===== src/rtl/sprite_line_engine_if.sv =====
// sprite_line_engine_if: sprite ROM read bus, engine is master, ROM is slave
interface sprite_line_engine_if #(
  parameter int SPR_W = 16,
  parameter int ADDRW = 4
);
  logic             rom_en;
  logic [ADDRW-1:0] rom_addr;
  logic [SPR_W-1:0] rom_data;
  modport master (output rom_en, rom_addr, input rom_data);
  modport slave  (input rom_en, rom_addr, output rom_data);
endinterface


===== src/rtl/sprite_line_engine.sv =====
// sprite_line_engine: fetches one sprite row per active line and shifts it out as pixel coverage
module sprite_line_engine #(
  parameter int CORDW   = 16,
  parameter int SPR_W   = 16,
  parameter int SPR_H   = 16,
  parameter int ADDRW   = 4,
  parameter int ROM_LAT = 1
) (
  input  logic                    clk_pix,
  input  logic                    rst_n,
  input  logic                    frame,
  input  logic                    line,
  input  logic                    de,
  input  logic signed [CORDW-1:0] screen_x,
  input  logic signed [CORDW-1:0] screen_y,
  input  logic signed [CORDW-1:0] spr_x,
  input  logic signed [CORDW-1:0] spr_y,
  input  logic                    spr_en,
  sprite_line_engine_if.master    rom,
  output logic                    pix_on,
  output logic                    pix_de
);
  localparam int CW = $clog2(SPR_W);
  localparam logic signed [CORDW-1:0] SH = CORDW'(SPR_H);
  typedef enum logic [2:0] {IDLE, FETCH, WAIT, READY, DRAW} state_t;
  state_t                  state_q;
  logic signed [CORDW-1:0] sx_l_q, sy_l_q, row;
  logic                    en_l_q, hit, drawing;
  logic [SPR_W-1:0]        bits_q;
  logic [CW-1:0]           cnt_q;
  logic                    rom_en_q, pix_on_q, pix_de_q;
  logic [ADDRW-1:0]        rom_addr_q;
  // a coincident frame pulse latches first, so the line sees the new position
  always_comb begin
    row     = screen_y - (frame ? spr_y : sy_l_q);
    hit     = (frame ? spr_en : en_l_q) && !row[CORDW-1] && row < SH;
    drawing = state_q == DRAW || (state_q == READY && screen_x == sx_l_q);
  end
  always_ff @(posedge clk_pix or negedge rst_n) begin
    if (!rst_n) begin
      state_q    <= IDLE;
      sx_l_q     <= '0;
      sy_l_q     <= '0;
      en_l_q     <= 1'b0;
      bits_q     <= '0;
      cnt_q      <= '0;
      rom_en_q   <= 1'b0;
      rom_addr_q <= '0;
      pix_on_q   <= 1'b0;
      pix_de_q   <= 1'b0;
    end else begin
      pix_de_q <= de;
      pix_on_q <= de && drawing && bits_q[SPR_W-1];
      rom_en_q <= 1'b0;
      if (frame) begin
        sx_l_q <= spr_x;
        sy_l_q <= spr_y;
        en_l_q <= spr_en;
      end
      if (line) begin
        state_q    <= hit ? FETCH : IDLE;
        rom_en_q   <= hit;
        rom_addr_q <= hit ? row[ADDRW-1:0] : rom_addr_q;
        bits_q     <= hit ? bits_q : '0;
      end else begin
        case (state_q)
          FETCH: begin
            cnt_q   <= CW'(ROM_LAT - 1);
            state_q <= WAIT;
          end
          WAIT: begin
            cnt_q   <= cnt_q == '0 ? cnt_q : cnt_q - CW'(1);
            bits_q  <= cnt_q == '0 ? rom.rom_data : bits_q;
            state_q <= cnt_q == '0 ? READY : WAIT;
          end
          // the match cycle emits the leftmost pixel, DRAW emits the remaining SPR_W-1
          READY: if (drawing) begin
            bits_q  <= bits_q << 1;
            cnt_q   <= CW'(SPR_W - 1);
            state_q <= DRAW;
          end
          DRAW: begin
            bits_q  <= cnt_q == CW'(1) ? '0 : bits_q << 1;
            cnt_q   <= cnt_q - CW'(1);
            state_q <= cnt_q == CW'(1) ? IDLE : DRAW;
          end
          default: ;
        endcase
      end
    end
  end
  assign rom.rom_en   = rom_en_q;
  assign rom.rom_addr = rom_addr_q;
  assign pix_on       = pix_on_q;
  assign pix_de       = pix_de_q;
endmodule


===== src/flat_wrapper.sv =====
// flat-port wrapper written by rule: the top's interface ports become plain ports
module sprite_line_engine_flat 
#(
  parameter int CORDW   = 16,
  parameter int SPR_W   = 16,
  parameter int SPR_H   = 16,
  parameter int ADDRW   = 4,
  parameter int ROM_LAT = 1
)
  (clk_pix, rst_n, frame, line, de, screen_x, screen_y, spr_x, spr_y, spr_en, pix_on, pix_de, rom_rom_en, rom_rom_addr, rom_rom_data);
  sprite_line_engine_if #(.SPR_W(SPR_W), .ADDRW(ADDRW)) rom_i ();
  input  logic clk_pix;
  input  logic rst_n;
  input  logic frame;
  input  logic line;
  input  logic de;
  input  logic signed [CORDW-1:0] screen_x;
  input  logic signed [CORDW-1:0] screen_y;
  input  logic signed [CORDW-1:0] spr_x;
  input  logic signed [CORDW-1:0] spr_y;
  input  logic spr_en;
  output logic pix_on;
  output logic pix_de;
  output wire logic [$bits(rom_i.rom_en)-1:0] rom_rom_en;
  output wire logic [$bits(rom_i.rom_addr)-1:0] rom_rom_addr;
  input wire logic [$bits(rom_i.rom_data)-1:0] rom_rom_data;
  assign rom_rom_en = rom_i.rom_en;
  assign rom_rom_addr = rom_i.rom_addr;
  assign rom_i.rom_data = rom_rom_data;
  sprite_line_engine #(.CORDW(CORDW), .SPR_W(SPR_W), .SPR_H(SPR_H), .ADDRW(ADDRW), .ROM_LAT(ROM_LAT)) u_core (.clk_pix(clk_pix), .rst_n(rst_n), .frame(frame), .line(line), .de(de), .screen_x(screen_x), .screen_y(screen_y), .spr_x(spr_x), .spr_y(spr_y), .spr_en(spr_en), .rom(rom_i), .pix_on(pix_on), .pix_de(pix_de));
endmodule

===== config.mk =====
export PLATFORM = asap7
export DESIGN_NAME = sprite_line_engine_flat
export DESIGN_NICKNAME = d
export VERILOG_FILES = /design/src/rtl/sprite_line_engine_if.sv /design/src/rtl/sprite_line_engine.sv /design/src/flat_wrapper.sv
export SDC_FILE = /design/constraint.sdc
export NUM_CORES = 1
export LEC_CHECK = 0
export BUFFER_PORTS_ARGS = -buffer_cell BUFx2_ASAP7_75t_R
export CORE_ASPECT_RATIO = 1.75
export CORE_MARGIN = 0.75
export CORE_UTILIZATION = 36
export CORNER = BC
export CTS_BUF_LIST = BUFx2_ASAP7_75t_R
export DETAILED_ROUTE_END_ITERATION = 7
export PLACE_DENSITY_LB_ADDON = 0.05
export SLEW_MARGIN = 20
export SYNTH_ARGS = -nofsm -noshare
export SYNTH_HDL_FRONTEND = slang
export SYNTH_SLANG_ARGS = --single-unit

===== constraint.sdc =====
# times in ps, capacitances in fF
create_clock -name clk_pix -period 1115 [get_ports clk_pix]
set_clock_uncertainty 5 [all_clocks]
set_input_delay 111.5 -clock clk_pix [delete_from_list [all_inputs] [get_ports clk_pix]]
set_output_delay 111.5 -clock clk_pix [all_outputs]
set_load 2 [all_outputs]

# Word-level counts from Yosys, hierarchy flattened
# Index checks and enable logic that the tools add are counted.
[op_classes]
addsub = 2
n_bitwise = 1
magnitude_cmp = 1
n_mux = 18
n_reduce_logical = 15
eq_ne = 11
[ops]
columns = ["op", "n"]
rows = [
  ["$mux 16", 6],
  ["$pmux 16 s3", 1],
  ["$eq 16x16->1", 1],
  ["$lt 16x6->1 const B", 1],
  ["$pmux 4 s4", 1],
  ["$sub 16x16->16", 1],
  ["$pmux 3 s4", 1],
  ["$mux 3", 3],
  ["$mux 4", 2],
  ["$reduce_and 4->1", 2],
  ["$reduce_bool 4->1", 2],
  ["$eq 3x2->1 const B", 2],
  ["$ne 3x2->1 const B", 2],
  ["$logic_and 1x1->1", 5],
  ["$reduce_bool 5->1", 1],
  ["$eq 4x1->1 const B", 1],
  ["$logic_not 4->1", 1],
  ["$mux 1", 4],
  ["$ne 2x2->1 const B", 2],
  ["$reduce_and 2->1", 2],
  ["$sub 4x1->4 const B", 1],
  ["$eq 3x1->1 const B", 1],
  ["$eq 3x3->1 const B", 1],
  ["$ne 2x1->1 const B", 1],
  ["other kinds (3)", 3],
]
[word_totals]
in_bits = 86
reg_bits = 63
wordCells = 58

# Depth between registers and ports, before layout
# Gate-level depths: netlist (run 1).
[logic_depth]
word_depth = 7
mapped_depth = 18

# Worst setup path before layout (run 1)
# No wires, ideal clock.
[synth_path]
path_kind = "input to register"
startpoint = "input port frame"
endpoint = "register u_core.rom_addr_q[1] (netlist: u_core.rom.rom_addr[1])"
cell_stages = 18
setup_time_ps = 14.7
setup_slack_ps = 635.7
n_path_buf = 4
t_arrival_ps = 459.6
cell_sequence = "BUFx6f > INVx4 > BUFx6f > AND2x2 > OR2x2 > NOR2x1 > FAx1 > MAJx2 > AO21x1 > AO32x2 > OA21x2 > OR5x1 > OR5x1 > OR5x1 > BUFx6f > BUFx4f > NAND2x1 > OA21x2"
[synth_between]
elab_chain_len = 6
[synth_lines]
columns = ["element", "line", "rtl"]
rows = [
  ["from (decl)", "flat_wrapper.sv:14", "input logic frame;"],
  ["parallel branches: the longest is 6 deep, another holds $sub 16x16->16", "--", ""],
  ["to (signal assigned)", "sprite_line_engine.sv:63", "rom_addr_q <= hit ? row[ADDRW-1:0] : rom_addr_q;"],
  ["to (decl)", "sprite_line_engine.sv:32", "logic [ADDRW-1:0] rom_addr_q;"],
]
# Parallel ways; which one is timed is not known.
# A chain may end at the register's enable or synchronous reset.

# Worst setup path in the final report (run 1)
[layout_path]
startpoint = "input port frame"
endpoint = "register u_core.bits_q[0]"
[layout_between]
elab_chain_len = 7
[layout_lines]
columns = ["element", "line", "rtl"]
rows = [
  ["parallel branches: the longest is 4 deep, another holds $sub 16x16->16", "--", ""],
  ["$logic_and 1x1->1 *", "sprite_line_engine.sv:36", "hit = (frame ? spr_en : en_l_q) && !row[CORDW-1] && row < SH;"],
  ["$ne 2x2->1 (no line) *", "--", ""],
  ["$reduce_and 4->1 (no line) *", "--", ""],
  ["to (signal assigned)", "sprite_line_engine.sv:64", "bits_q <= hit ? bits_q : '0;"],
  ["to (signal assigned)", "sprite_line_engine.sv:73", "bits_q <= cnt_q == '0 ? rom.rom_data : bits_q;"],
  ["to (signal assigned)", "sprite_line_engine.sv:78", "bits_q <= bits_q << 1;"],
  ["to (decl)", "sprite_line_engine.sv:29", "logic [SPR_W-1:0] bits_q;"],
]
# Mark *: on every way between the ends.

==> results of run 1 <==
## worst max-delay path by stage
| stage | end | slack [ps] | from | depth (start not counted) |
|---|---|---|---|---|
| after detailed placement | u_core.bits_q[0] | 444 | frame | 15 |
| after global routing | u_core.bits_q[0] | 475 | frame | 15 |
| after floorplan | u_core.rom.rom_addr[1] | 636 | frame | 18 |
| after global placement | u_core.bits_q[0] | 446 | frame | 15 |
| final | u_core.bits_q[0] | 492 | frame | 15 |
| after CTS | u_core.bits_q[0] | 493 | frame | 15 |
## layer usage
metal | up-vias | wire [um] | part of all wire | global-route usage
M1 | 1777 | - | - | -
M2 | 2418 | 425 | 0.33 | 0.132
M3 | 176 | 741 | 0.57 | 0.175
M4 | 71 | 59 | 0.045 | 0.0172
M5 | 0 | 73 | 0.056 | 0.0375
M6 | 0 | 0 | 0 | 0
M7 | - | 0 | 0 | 0
## worst max-delay path: cells and delay by family
| kind | cells | cell delay [ps] |
|---|---|---|
| buffers and inverters | 2 | 89 |
| adder cells (fa/ha/maj) | 2 | 47 |
| AND/OR/NAND/NOR | 7 | 275 |
| AO/OA/AOI/OAI | 4 | 94 |
## synthesized netlist by cell type (3+ instances only)
library cell	count	share of area
NAND2x1	27	0.038
AO21x1	35	0.049
XOR2x2	22	0.056
AND4x1	14	0.023
AOI21x1	19	0.035
OR2x2	9	0.013
OR4x1	4	0.0065
OR3x1	10	0.014
AO32x1	3	0.0056
BUFx6f	4	0.0093
OR5x1	3	0.0056
MAJx2	12	0.025
XNOR2x2	10	0.025
OA21x2	20	0.032
INVx1	54	0.038
NOR2x1	29	0.040
OA211x2	5	0.0093
OAI21x1	9	0.017
DFFASRHQNx1	63	0.38
AND2x2	18	0.025
OA22x2	15	0.035
NAND3x1	4	0.010
AND3x1	30	0.042
BUFx2	9	0.010
## metrics by stage
| step | power (mW) | setup slack, ps | instance area (um^2) | utilization |
|---|---|---|---|---|
| after floorplan | 0.209 | 636 | 65.7 | - |
| after global placement | 0.225 | 446 | 74.1 | 0.432 |
| after detailed placement | 0.226 | 444 | 74.1 | 0.432 |
| after CTS | 0.271 | 493 | 75.2 | 0.438 |
| after global routing | 0.280 | 475 | 75.2 | 0.438 |
| final | 0.268 | 492 | 75.2 | 0.438 |
## registers in the layout (all words and copies together) (netlist names)
| register | count |
|---|---|
| u_core.rom.rom_addr | 4 |
| u_core.rom.rom_en | 1 |
| u_core.sy_l_q | 16 |
| u_core.sx_l_q | 16 |
| u_core.cnt_q | 4 |
| u_core.state_q | 3 |
| u_core.pix_de | 1 |
| u_core.en_l_q | 1 |
| u_core.bits_q | 16 |
| u_core.pix_on | 1 |
## cell type report
class | instances | area, um^2 | share of cell area
Sequential cell | 63 | 23.9 | 0.318
Clock buffer | 10 | 0.729 | 0.00969
Clock inverter | 6 | 0.365 | 0.00485
Tap cell | 128 | 3.73 | 0.0496
Timing Repair Buffer | 92 | 6.71 | 0.0892
Multi-Input combinational cell | 316 | 34.6 | 0.460
Tie cell | 63 | 2.76 | 0.0366
Inverter | 55 | 2.45 | 0.0326
## kinds of logic after synthesis
logic type	share of synthesized area
buf+inv	0.0702
flops	0.379
fa+ha+maj	0.0283
simple gates	0.227
other cells	0.000695
xor+xnor	0.0871
compound gates	0.207
## report_power, final
group	leakage (nW)	total (mW)	internal [mW]	switching (mW)
sequential	7.37	0.108	0.0923	0.0158
clock	0.647	0.0456	0.0138	0.0318
combinational	31.0	0.114	0.0574	0.0571
total	39.0	0.268	0.163	0.105
==> results list, run 1 <==
- From bottom edge to top edge, the die measures 19.0 um.
- Overall via count from detail_route: 4442
- In the routed design, unresolved DRC markers number 0.
- Seq/Total Area, Yosys: 0.379
* Crit path max fanout: 52
- Worst r2r dst: u_core.bits_q[0]
* Commonest cells after routing, fill and taps aside: 102 x BUFx2, 63 x DFFASRHQNx1, 63 x TIEHIx1, 54 x INVx1, 35 x AO21x1
* Fraction of final layout cells sized beyond drive strength 1: 0.369
- Routed wire length per instance: 1.77 um
- Number of buffers created by CTS: 9
- First-pass iteration count of the detailed router: 2
- The cell that appears most often on the critical path is OR5x1.
- Across the VDD grid, the largest voltage drop is 846 uV.
- Gates resized during post-CTS repair numbered 0.
- The final-report max-slew violation count was 0.
* Maximum number of pins on one net before global-route repair: 64
- Dividing total power by cell area gives a power density of 3570 mW/mm^2.
- Synthesis Warnings: 1
- In this run the static leakage power is 39.0 nW.
- The via count of the first global-routing pass was 4553.
- Highest achievable clock rate: 1.61 GHz
- Hold buffer count at cts: 0
* H-tree levels: 3
* Io pins: 93
* Std cell rows: 64
- Once detail routing completed, the nets flagged for antenna violations numbered 0.
- The number of failing hold endpoints at the final stage was 0.
- Measured against its own limit, the worst slew margin works out to 0.294.
- In this run the cell area of the synthesized design comes to 62.9 um^2.
- For the worst flop-to-flop path, the logic depth is 13.
* Layout filler cell count: 970
* Overall global routing resource usage: 0.0751
- Total half-perimeter wirelength after legalization and detailed placement: 1010 um
- Excluding fillers, the count of instances in the completed layout stands at 733.
* Worst Path Required: 1143 ps
* Post-synth ARST share: 1.00
- Starting density of the core: 0.367
- Vias per cell: 6.06
- For hold timing, the worst endpoint is u_core.bits_q[15].
- Setup violations remaining at the end of the flow were counted as 0.
- Slowest stage cell on the critical path: OR5x1
* Number of maximum-capacitance constraint violations: 0
- Run status: completed
* Antenna diode count: 0
- The die covers 218 um^2.
- The synthesized netlist contains 41 unique library cells.
- Element type at the critical path start: primary input
* Overall die width: 11.5 um
- Area delta synth->final: 19.5%
* Post-route setup TNS: 0 ps
- Setup repair after global routing left no endpoint under its margin.
- At the worst endpoint, the arrival time is 650 ps.
- Maximum single-stage delay on the critical path: 87 ps
- The setup check on the worst reg-to-reg path leaves a slack of 629 ps.
- The startpoint identified for the worst hold timing path is u_core.bits_q[15].
- Buffers from clock root to sink, at most: 2
- Total wire length after detailed routing: 1300 um
* Source-to-sink clock delay at the later pin of the worst-skew pair: 47 ps
- STA classifies the critical path endpoint as a flip-flop.
- # nets final: 687
- Minimum clock period: 623 ps
- Commonest register cell after synthesis: DFFASRHQNx1
* Hold WS: 34.5 ps
- The number of placed instances, taps included, is 717.
- Core Footprint: 172 um^2
- Final RePlAce weighted congestion: 0.547
* Clock transition at the register clock pins on the worst setup and hold paths after CTS: 23 ps
- Remaining global-route overflow: 0
- Number of cells traversed by the worst hold path: 1
- # port buffers: 92
- Syn avg cell area: 0.139 um^2
* Most common library cell in the layout ignoring fill and taps: BUFx2
* Clock Root Buffer: BUFx2
- The worst setup path is of the in -> reg kind.
- Clock tree synthesis found a total of 63 sinks.
* Slew at the pin closest to its max-slew limit: 226 ps
* TritonCTS clock tree: done
* Cell breakdown of the critical path: BUFx2, INVx4, AND2x2, OR2x2, NOR2x1, FAx1, MAJx2, AO21x1, AO32x2, OA21x2, OR5x1, OR5x1, OR5x1, NAND2x2, AO21x1
- After the first detailed-routing iteration, the DRC count stood at 83.
* Post-synthesis sequential element count: 63
* Final cycle utilization of the critical path: 0.558
* Gate count after technology mapping: 452
* Worst hold-check path type: reg -> reg
* Worst reg2reg path startpoint: u_core.sy_l_q[0]
- Global-route wire length before repair: 2090 um
* Post-CTS setup buffer count: 0
(Power assumes the default switching activity.)
==> run 2: changes to the inputs <==
clock period = 530 ps   (was 1115 ps; I/O delays follow)
==> run 2 against run 1 <==
Net effect:
- clock power up 110%
- flip-flop and latch count unchanged
- largest cell class unchanged
- critical path depth up 1
- count of clock-buffer cells in the layout unchanged
- utilization up 0.15 points
- first-iteration DRC count down 23%
- sequential power up 110%
- total power up 110%
- critical endpoint is now u_core.rom.rom_addr[0]
- worst hold slack worse by 25 ps
==> results list, run 2 (synthesized netlist as in run 1, its figures left out) <==
* Run status: completed (unchanged)
* Overall die area: 218 um^2 (unchanged)
- The post-synthesis to final-layout area growth was 19.9% (was 19.5%).
- Startpoint of the most critical hold path: spr_x[15] (was u_core.bits_q[15])
- The sequential share of power came to 0.403 (about the same).
- The global route total overflow is 0 (unchanged).
* Core Footprint: 172 um^2 (unchanged)
- Slowest stage cell on the critical path: OR5x1 (unchanged)
- The average detailed-routed wire length per instance is 1.78 um (was 1.77 um).
- The setup slack on the worst flop-to-flop path is 137 ps (was 629 ps).
- Cell mode on critical path: OR5x1 (unchanged)
- # nets final: 690 (was 687)
* Vert. Die Dim: 19.0 um (unchanged)
* Worst Path Required: 557 ps (was 1143 ps)
* Number of global-route vias before repair: 4668 (was 4553)
* Total half-perimeter wirelength after legalization and detailed placement: 1010 um (about the same)
- Final Max Tran Viols: 0 (unchanged)
- The total power was 0.565 mW (was 0.268 mW).
* Clock transition at the register clock pins on the worst setup and hold paths after CTS: 24 ps (was 23 ps)
- The depth of the worst register-to-register path was 14 (was 13).
- Commonest cells after routing, fill and taps aside: 103 x BUFx2, 63 x DFFASRHQNx1, 63 x TIEHIx1, 54 x INVx1, 35 x AO21x1 (was 102 x BUFx2, 63 x DFFASRHQNx1, 63 x TIEHIx1, 54 x INVx1, 35 x AO21x1)
* Minimum clock period: 433 ps
- Buffers from clock root to sink, at most: 2 (unchanged)
- Tightest slew margin relative to the limit: 0.303 (was 0.294)
* Switching power as a share of total power: 0.392 (was 0.390)
* TritonCTS clock tree: done (unchanged)
- Largest registers ranked by flip-flop count: u_core.bits_q: 16 flops, u_core.sx_l_q: 16 flops, u_core.sy_l_q: 16 flops (unchanged).
- Std cell rows: 64 (unchanged)
- The total wire length is 1310 um (was 1300 um).
- Worst path top cell family by delay: simple AND/OR/NAND/NOR gates (unchanged)
* Starting density of the core: 0.367 (unchanged)
* Maximum number of pins on one net before global-route repair: 64 (unchanged)
- The clock latency reported for the late side of the worst-skew pair was 47 ps (about the same).
* Worst reg2reg path startpoint: u_core.sy_l_q[0] (unchanged)
- The total number of clock tree sinks came to 63 (unchanged).
- Global-route wire length before repair: 2150 um (was 2090 um)
- The cell count along the critical path was 16 (was 15).
* Vias per cell: 6.25 (was 6.06)
* Gate power share: 0.426 (was 0.427)
- The leakage dissipation was 39.3 nW (was 39.0 nW).
- The post-cts sizing count came to 0 (unchanged).
- Fraction of final layout cells sized beyond drive strength 1: 0.372 (was 0.369)
* Slew at the pin closest to its max-slew limit: 223 ps (was 226 ps)
* Internal power summed over all cells: 0.344 mW (was 0.163 mW)
* # port buffers: 92 (unchanged)
- Net switching power figure: 0.222 mW (was 0.105 mW)
* Endpoints failing setup: 0 (unchanged)
- Portion of total power attributed to the clock network: 0.171 (was 0.170)
- The placer's final routability congestion estimate was 0.529 (was 0.547).
- The worst min-delay path endpoint was u_core.sx_l_q[15] (was u_core.bits_q[15]).
* Final cycle utilization of the critical path: 0.817
- The total inserted antenna cells was 0 (unchanged).
- Buffers & Inverters on Critical Path: 3 (was 2)
- Cell breakdown of the critical path: BUFx2, INVx4, AND2x2, OR2x2, NOR2x1, FAx1, MAJx2, AO21x1, AO32x2, OA21x2, OR5x1, OR5x1, OR5x1, BUFx3, NAND2x1, OA21x2 (was BUFx2, INVx4, AND2x2, OR2x2, NOR2x1, FAx1, MAJx2, AO21x1, AO32x2, OA21x2, OR5x1, OR5x1, OR5x1, NAND2x2, AO21x1).
- The data arrival time of the worst path is 460 ps (was 650 ps).
- Remaining antenna violation count after routing: 0 (unchanged)
- Overall die width: 11.5 um (unchanged)
* Overall via count from detail_route: 4600 (was 4442)
- Highest achievable clock rate: 2.31 GHz
- Io pins: 93 (unchanged)
- The deepest level of the CTS H-tree is 3 (unchanged).
* Overall global routing resource usage: 0.0762 (was 0.0751)
- The type of destination of the critical path is a flip-flop (unchanged).
- The leading cell type in the layout, fill and taps excluded is BUFx2 (unchanged).
- Starting DRT DRC Count: 64 (was 83)
- The biggest cell delay along the critical path was 40 ps (was 87 ps).
* Post-route setup TNS: 0 ps (unchanged)
* RSZ-0062 raised after global routing: no (unchanged)
- Number of buffers created by CTS: 9 (unchanged)
* Final Hold Vio Count: 0 (unchanged)
* Worst r2r dst: u_core.rom.rom_addr[2] (was u_core.bits_q[0])
- First-pass iteration count of the detailed router: 2 (unchanged)
* Worst hold-check path type: in -> reg (was reg -> reg)
- Peak supply drop: 1940 uV (was 846 uV)
- The peak fanout along the critical path was 25 (was 52).
- The category of the most critical setup path is in -> reg (unchanged).
- The cell at the root of the clock tree is BUFx2 (unchanged).
* Number of cells traversed by the worst hold path: 2 (was 1)
- PD cells: 7490 mW/mm^2 (was 3570 mW/mm^2)
- The number of DRC violations after detailed routing came to 0 (unchanged).
* Number of maximum-capacitance constraint violations: 0 (unchanged)
* Element type at the critical path start: primary input (unchanged)
-- run 2: cell type report --
class / instances / area (um^2)
repair buffers: 95 / 6.95
inverters: 55 / 2.45
fillers: 950 / 96.2
clock buffers: 10 / 0.729
well taps: 128 / 3.73
flip-flops and latches: 63 / 23.9
tie cells: 63 / 2.76
clock inverters: 6 / 0.379
multi-input cells: 316 / 34.6
-- run 2: how the worst max path moves through the flow --
stage | from | endpoint | slack [ps]
floorplan | frame | u_core.rom.rom_addr[1] | 109
finish | frame | u_core.rom.rom_addr[0] | 97
global route | frame | u_core.rom.rom_addr[0] | 88
global placement | frame | u_core.rom.rom_addr[1] | 55
CTS | frame | u_core.rom.rom_addr[2] | 100
detailed placement | frame | u_core.rom.rom_addr[0] | 51
-- run 2: routing by layer --
layer | vias to the layer above | GRT usage | routed length [um]
M6 | 0 | 0 | 0
M3 | 198 | 0.172 | 728
M1 | 1784 | - | -
M2 | 2539 | 0.140 | 434
M7 | - | 0 | 0
M4 | 79 | 0.0174 | 62
M5 | 0 | 0.0384 | 83
-- run 2: metrics by stage --
step,utilization,instance area [um^2],std cells,worst slack (ps),hold slack [ps]
floorplan,-,65.7,514,109,31.1
global placement,0.433,74.3,719,55.3,34.2
detailed placement,0.433,74.3,719,50.7,34.8
CTS,0.440,75.5,736,100,8.00
global route,0.440,75.5,736,88.5,4.89
finish,0.440,75.5,736,97.1,9.97
-- run 2: timing repair --
item	in CTS	in global routing
setup buffers	0	0
setup endpoints to repair	0	0
hold endpoints to repair	1	0
hold buffers	1	0
-- run 2: power by group through the flow --
stage / logic, mW / clock network (mW) / registers (mW)
after floorplan: 0.218 / 0 / 0.222
after global placement: 0.240 / 0 / 0.232
after detailed placement: 0.242 / 0 / 0.233
after CTS: 0.242 / 0.100 / 0.228
after global routing: 0.254 / 0.107 / 0.231
final: 0.241 / 0.0964 / 0.228
==> run 3: changes to the inputs <==
clock period = 407 ps   (was 530 ps; I/O delays follow)
==> run 3 against run 2 <==
Net effect:
- non-clock buffer count is 27 higher
- total power is 32% higher
- cell count rose by 3.7%
- combinational power up 34%
- critical path depth shrank 2
==> results list, run 3 (synthesized netlist as in run 1, its figures left out) <==
- Largest registers ranked by flip-flop count: u_core.bits_q: 16 flops, u_core.sx_l_q: 16 flops, u_core.sy_l_q: 16 flops (unchanged)
* Clock Root Buffer: BUFx2 (unchanged)
* Starting DRT DRC Count: 89 (was 64)
- The number of DRC violations after detailed routing came to 0 (unchanged).
* Io pins: 93 (unchanged)
- Nature of the critical path endpoint: flip-flop (unchanged)
- The actual transition at the worst max-transition pin came to 229 ps (was 223 ps).
- Fraction of final layout cells sized beyond drive strength 1: 0.398 (was 0.372)
- Commonest cells after routing, fill and taps aside: 123 x BUFx2, 63 x DFFASRHQNx1, 63 x TIEHIx1, 54 x INVx1, 35 x AO21x1 (was 103 x BUFx2, 63 x DFFASRHQNx1, 63 x TIEHIx1, 54 x INVx1, 35 x AO21x1)
* Post-route setup TNS: 0 ps (unchanged)
- The post-cts sizing count is 0 (unchanged).
- Tot Pwr: 0.747 mW (was 0.565 mW)
- The final-stage net count is 717 (was 690).
- Final cycle utilization of the critical path: 0.927
- The count of antenna-violating nets left after detailed routing came to 0 (unchanged).
- Tightest slew margin relative to the limit: 0.283 (was 0.303)
- The max-capacitance violation count is 0 (unchanged).
* Register-to-Register Setup Slack: 30 ps (was 137 ps)
* Smallest setup slack after layout: 29.9 ps (was 97.1 ps)
* Starting density of the core: 0.367 (unchanged)
- The number of iterations in the first detailed-routing pass came to 3 (was 2).
- Worst hold-check path type: in -> reg (unchanged)
- Crit path max fanout: 20 (was 25)
- Post-CTS setup buffer count: 0 (unchanged)
- Most common library cell in the layout ignoring fill and taps: BUFx2 (unchanged)
- RSZ-0062 raised after global routing: no (unchanged)
* Total half-perimeter wirelength after legalization and detailed placement: 1020 um (was 1010 um)
- Vert. Die Dim: 19.0 um (unchanged)
- Highest achievable clock rate: 2.65 GHz
* Overall global routing resource usage: 0.0751 (was 0.0762)
* Slowest stage cell on the critical path: OR5x1 (unchanged)
- The average detailed-routed wire length per instance was 1.71 um (was 1.78 um).
- Cell breakdown of the critical path: AND2x2, OR2x2, NOR2x1, FAx1, MAJx2, AO21x1, AO32x2, OA21x2, OR5x1, OR5x1, OR5x1, BUFx6f, NAND2x1, OA21x2 (was BUFx2, INVx4, AND2x2, OR2x2, NOR2x1, FAx1, MAJx2, AO21x1, AO32x2, OA21x2, OR5x1, OR5x1, OR5x1, BUFx3, NAND2x1, OA21x2)
- The final-report max-slew violation count is 0 (unchanged).
- The deepest level of the CTS H-tree came to 3 (unchanged).
* Maximum number of pins on one net before global-route repair: 64 (unchanged)
- The worst supply voltage drop on vdd came to 2350 uV (was 1940 uV).
- The placer's final routability congestion estimate came to 0.545 (was 0.529).
- The critical path startpoint category is a flip-flop (was primary input).
- Std cell rows: 64 (unchanged)
- The number of buffers inserted during clock tree synthesis is 9 (unchanged).
- # port buffers: 92 (unchanged)
- The category of the most critical setup path is reg -> reg (was in -> reg).
* Run status: completed (unchanged)
* Maximum single-stage delay on the critical path: 43 ps (was 40 ps)
- The cell with the most instances on the worst path is OR5x1 (unchanged).
- Antenna diode count: 0 (unchanged)
- The smallest clock period supported by the final layout is computed as 377 ps.
- The horizontal extent of the die came to 11.5 um (unchanged).
- The data required time at the worst endpoint is 436 ps (was 557 ps).
* Total wire length after detailed routing: 1300 um (was 1310 um)
* TritonCTS clock tree: done (unchanged)
- The leakage dissipation is 40.9 nW (was 39.3 nW).
* Endpoints failing setup: 0 (unchanged)
- Remaining global-route overflow: 0 (unchanged)
- The clock latency reported for the late side of the worst-skew pair is 48 ps (was 47 ps).
* Final Hold Vio Count: 0 (unchanged)
- Worst Setup Slack post-DPL: 0.247 ps (was 50.7 ps)
- The fill cell instance count of the final layout was 966 (was 950).
* PD cells: 9630 mW/mm^2 (was 7490 mW/mm^2)
- Core Footprint: 172 um^2 (unchanged)
- The global-route wire length before repair is 2110 um (was 2150 um).
- The via-per-instance ratio came to 6.06 (was 6.25).
- The maximum buffer depth of the clock tree came to 2 (unchanged).
* Number of global-route vias before repair: 4674 (was 4668)
- Endpoint arrival time on the critical path: 406 ps (was 460 ps)
* Clock Sinks: 63 (unchanged)
- Clock transition at the register clock pins on the worst setup and hold paths after CTS: 24 ps (about the same)
- The number of vias in the routed layout is 4623 (was 4600).
- Overall die area: 218 um^2 (unchanged)
- The post-synthesis to final-layout area growth is 23.3% (was 19.9%).
==> run 3: changes by cell type in the layout (fill, tap and decap cells not counted) <==
cell    before  now
INVx5        0    1
BUFx6f       0    1
BUFx2      103  123
BUFx3        2    7
==> run 3: stage by stage <==
step,util,instance area (um^2),std cells,hold slack (ps)
global placement,0.436,74.9,725,34.2
finish,0.452,77.6,763,7.17
floorplan,-,65.7,514,18.8
detailed placement,0.436,74.9,725,34.6
global route,0.452,77.6,763,1.60
CTS,0.452,77.6,762,1.49
==> run 3: report_power, final <==
part | internal [mW] | leakage (nW) | total, mW | switching (mW)
Combinational | 0.163 | 32.8 | 0.322 | 0.159
Clock | 0.0373 | 0.701 | 0.129 | 0.0919
Sequential | 0.253 | 7.37 | 0.296 | 0.0432
==> run 3: what timing repair did <==
item | in CTS | in global routing
hold buffers | 21 | 1
setup endpoints to repair | 0 | 0
endpoints found under the hold margin | 21 | 1
==> run 3: area by class of cell <==
cell class	instances	area (um^2)	share of cell area
timing repair buffer	122	9.07	0.117
tap	128	3.73	0.0481
tie	63	2.76	0.0355
sequential	63	23.9	0.308
clock inverter	7	0.481	0.00620
clock buffer	9	0.656	0.00845
multi-input combinational	316	34.6	0.446
inverter	55	2.45	0.0316
==> run 3: path summary, 6_finish.rpt <==
kind / startpoint / end / cells past startpoint
min in group asynchronous: rst_n / u_core.bits_q[4] / 1
max in group asynchronous: rst_n / u_core.sy_l_q[13] / 1
worst max register to register: u_core.sy_l_q[0] / u_core.rom.rom_addr[2] / 14
worst min register to register: u_core.bits_q[3] / u_core.bits_q[3] / 1
worst max-delay path: u_core.sy_l_q[0] / u_core.rom.rom_addr[2] / 14
worst min-delay path: spr_y[1] / u_core.sy_l_q[1] / 3
==> run 3: critical path: cells and delay by family (launching register included) <==
kind,cells,cell delay (ps)
flip-flops,1,41
adder cells (fa/ha/maj),2,42
buffers and inverters,1,25
AND/OR/NAND/NOR,7,158
AO/OA/AOI/OAI,4,90
==> run 3: layer usage <==
metal / up-vias / track usage / wire length, um
M7: - / 0 / 0
M6: 0 / 0 / 0
M5: 0 / 0.0371 / 73
M4: 68 / 0.0156 / 55
M3: 188 / 0.174 / 731
M2: 2530 / 0.136 / 443
M1: 1837 / - / -
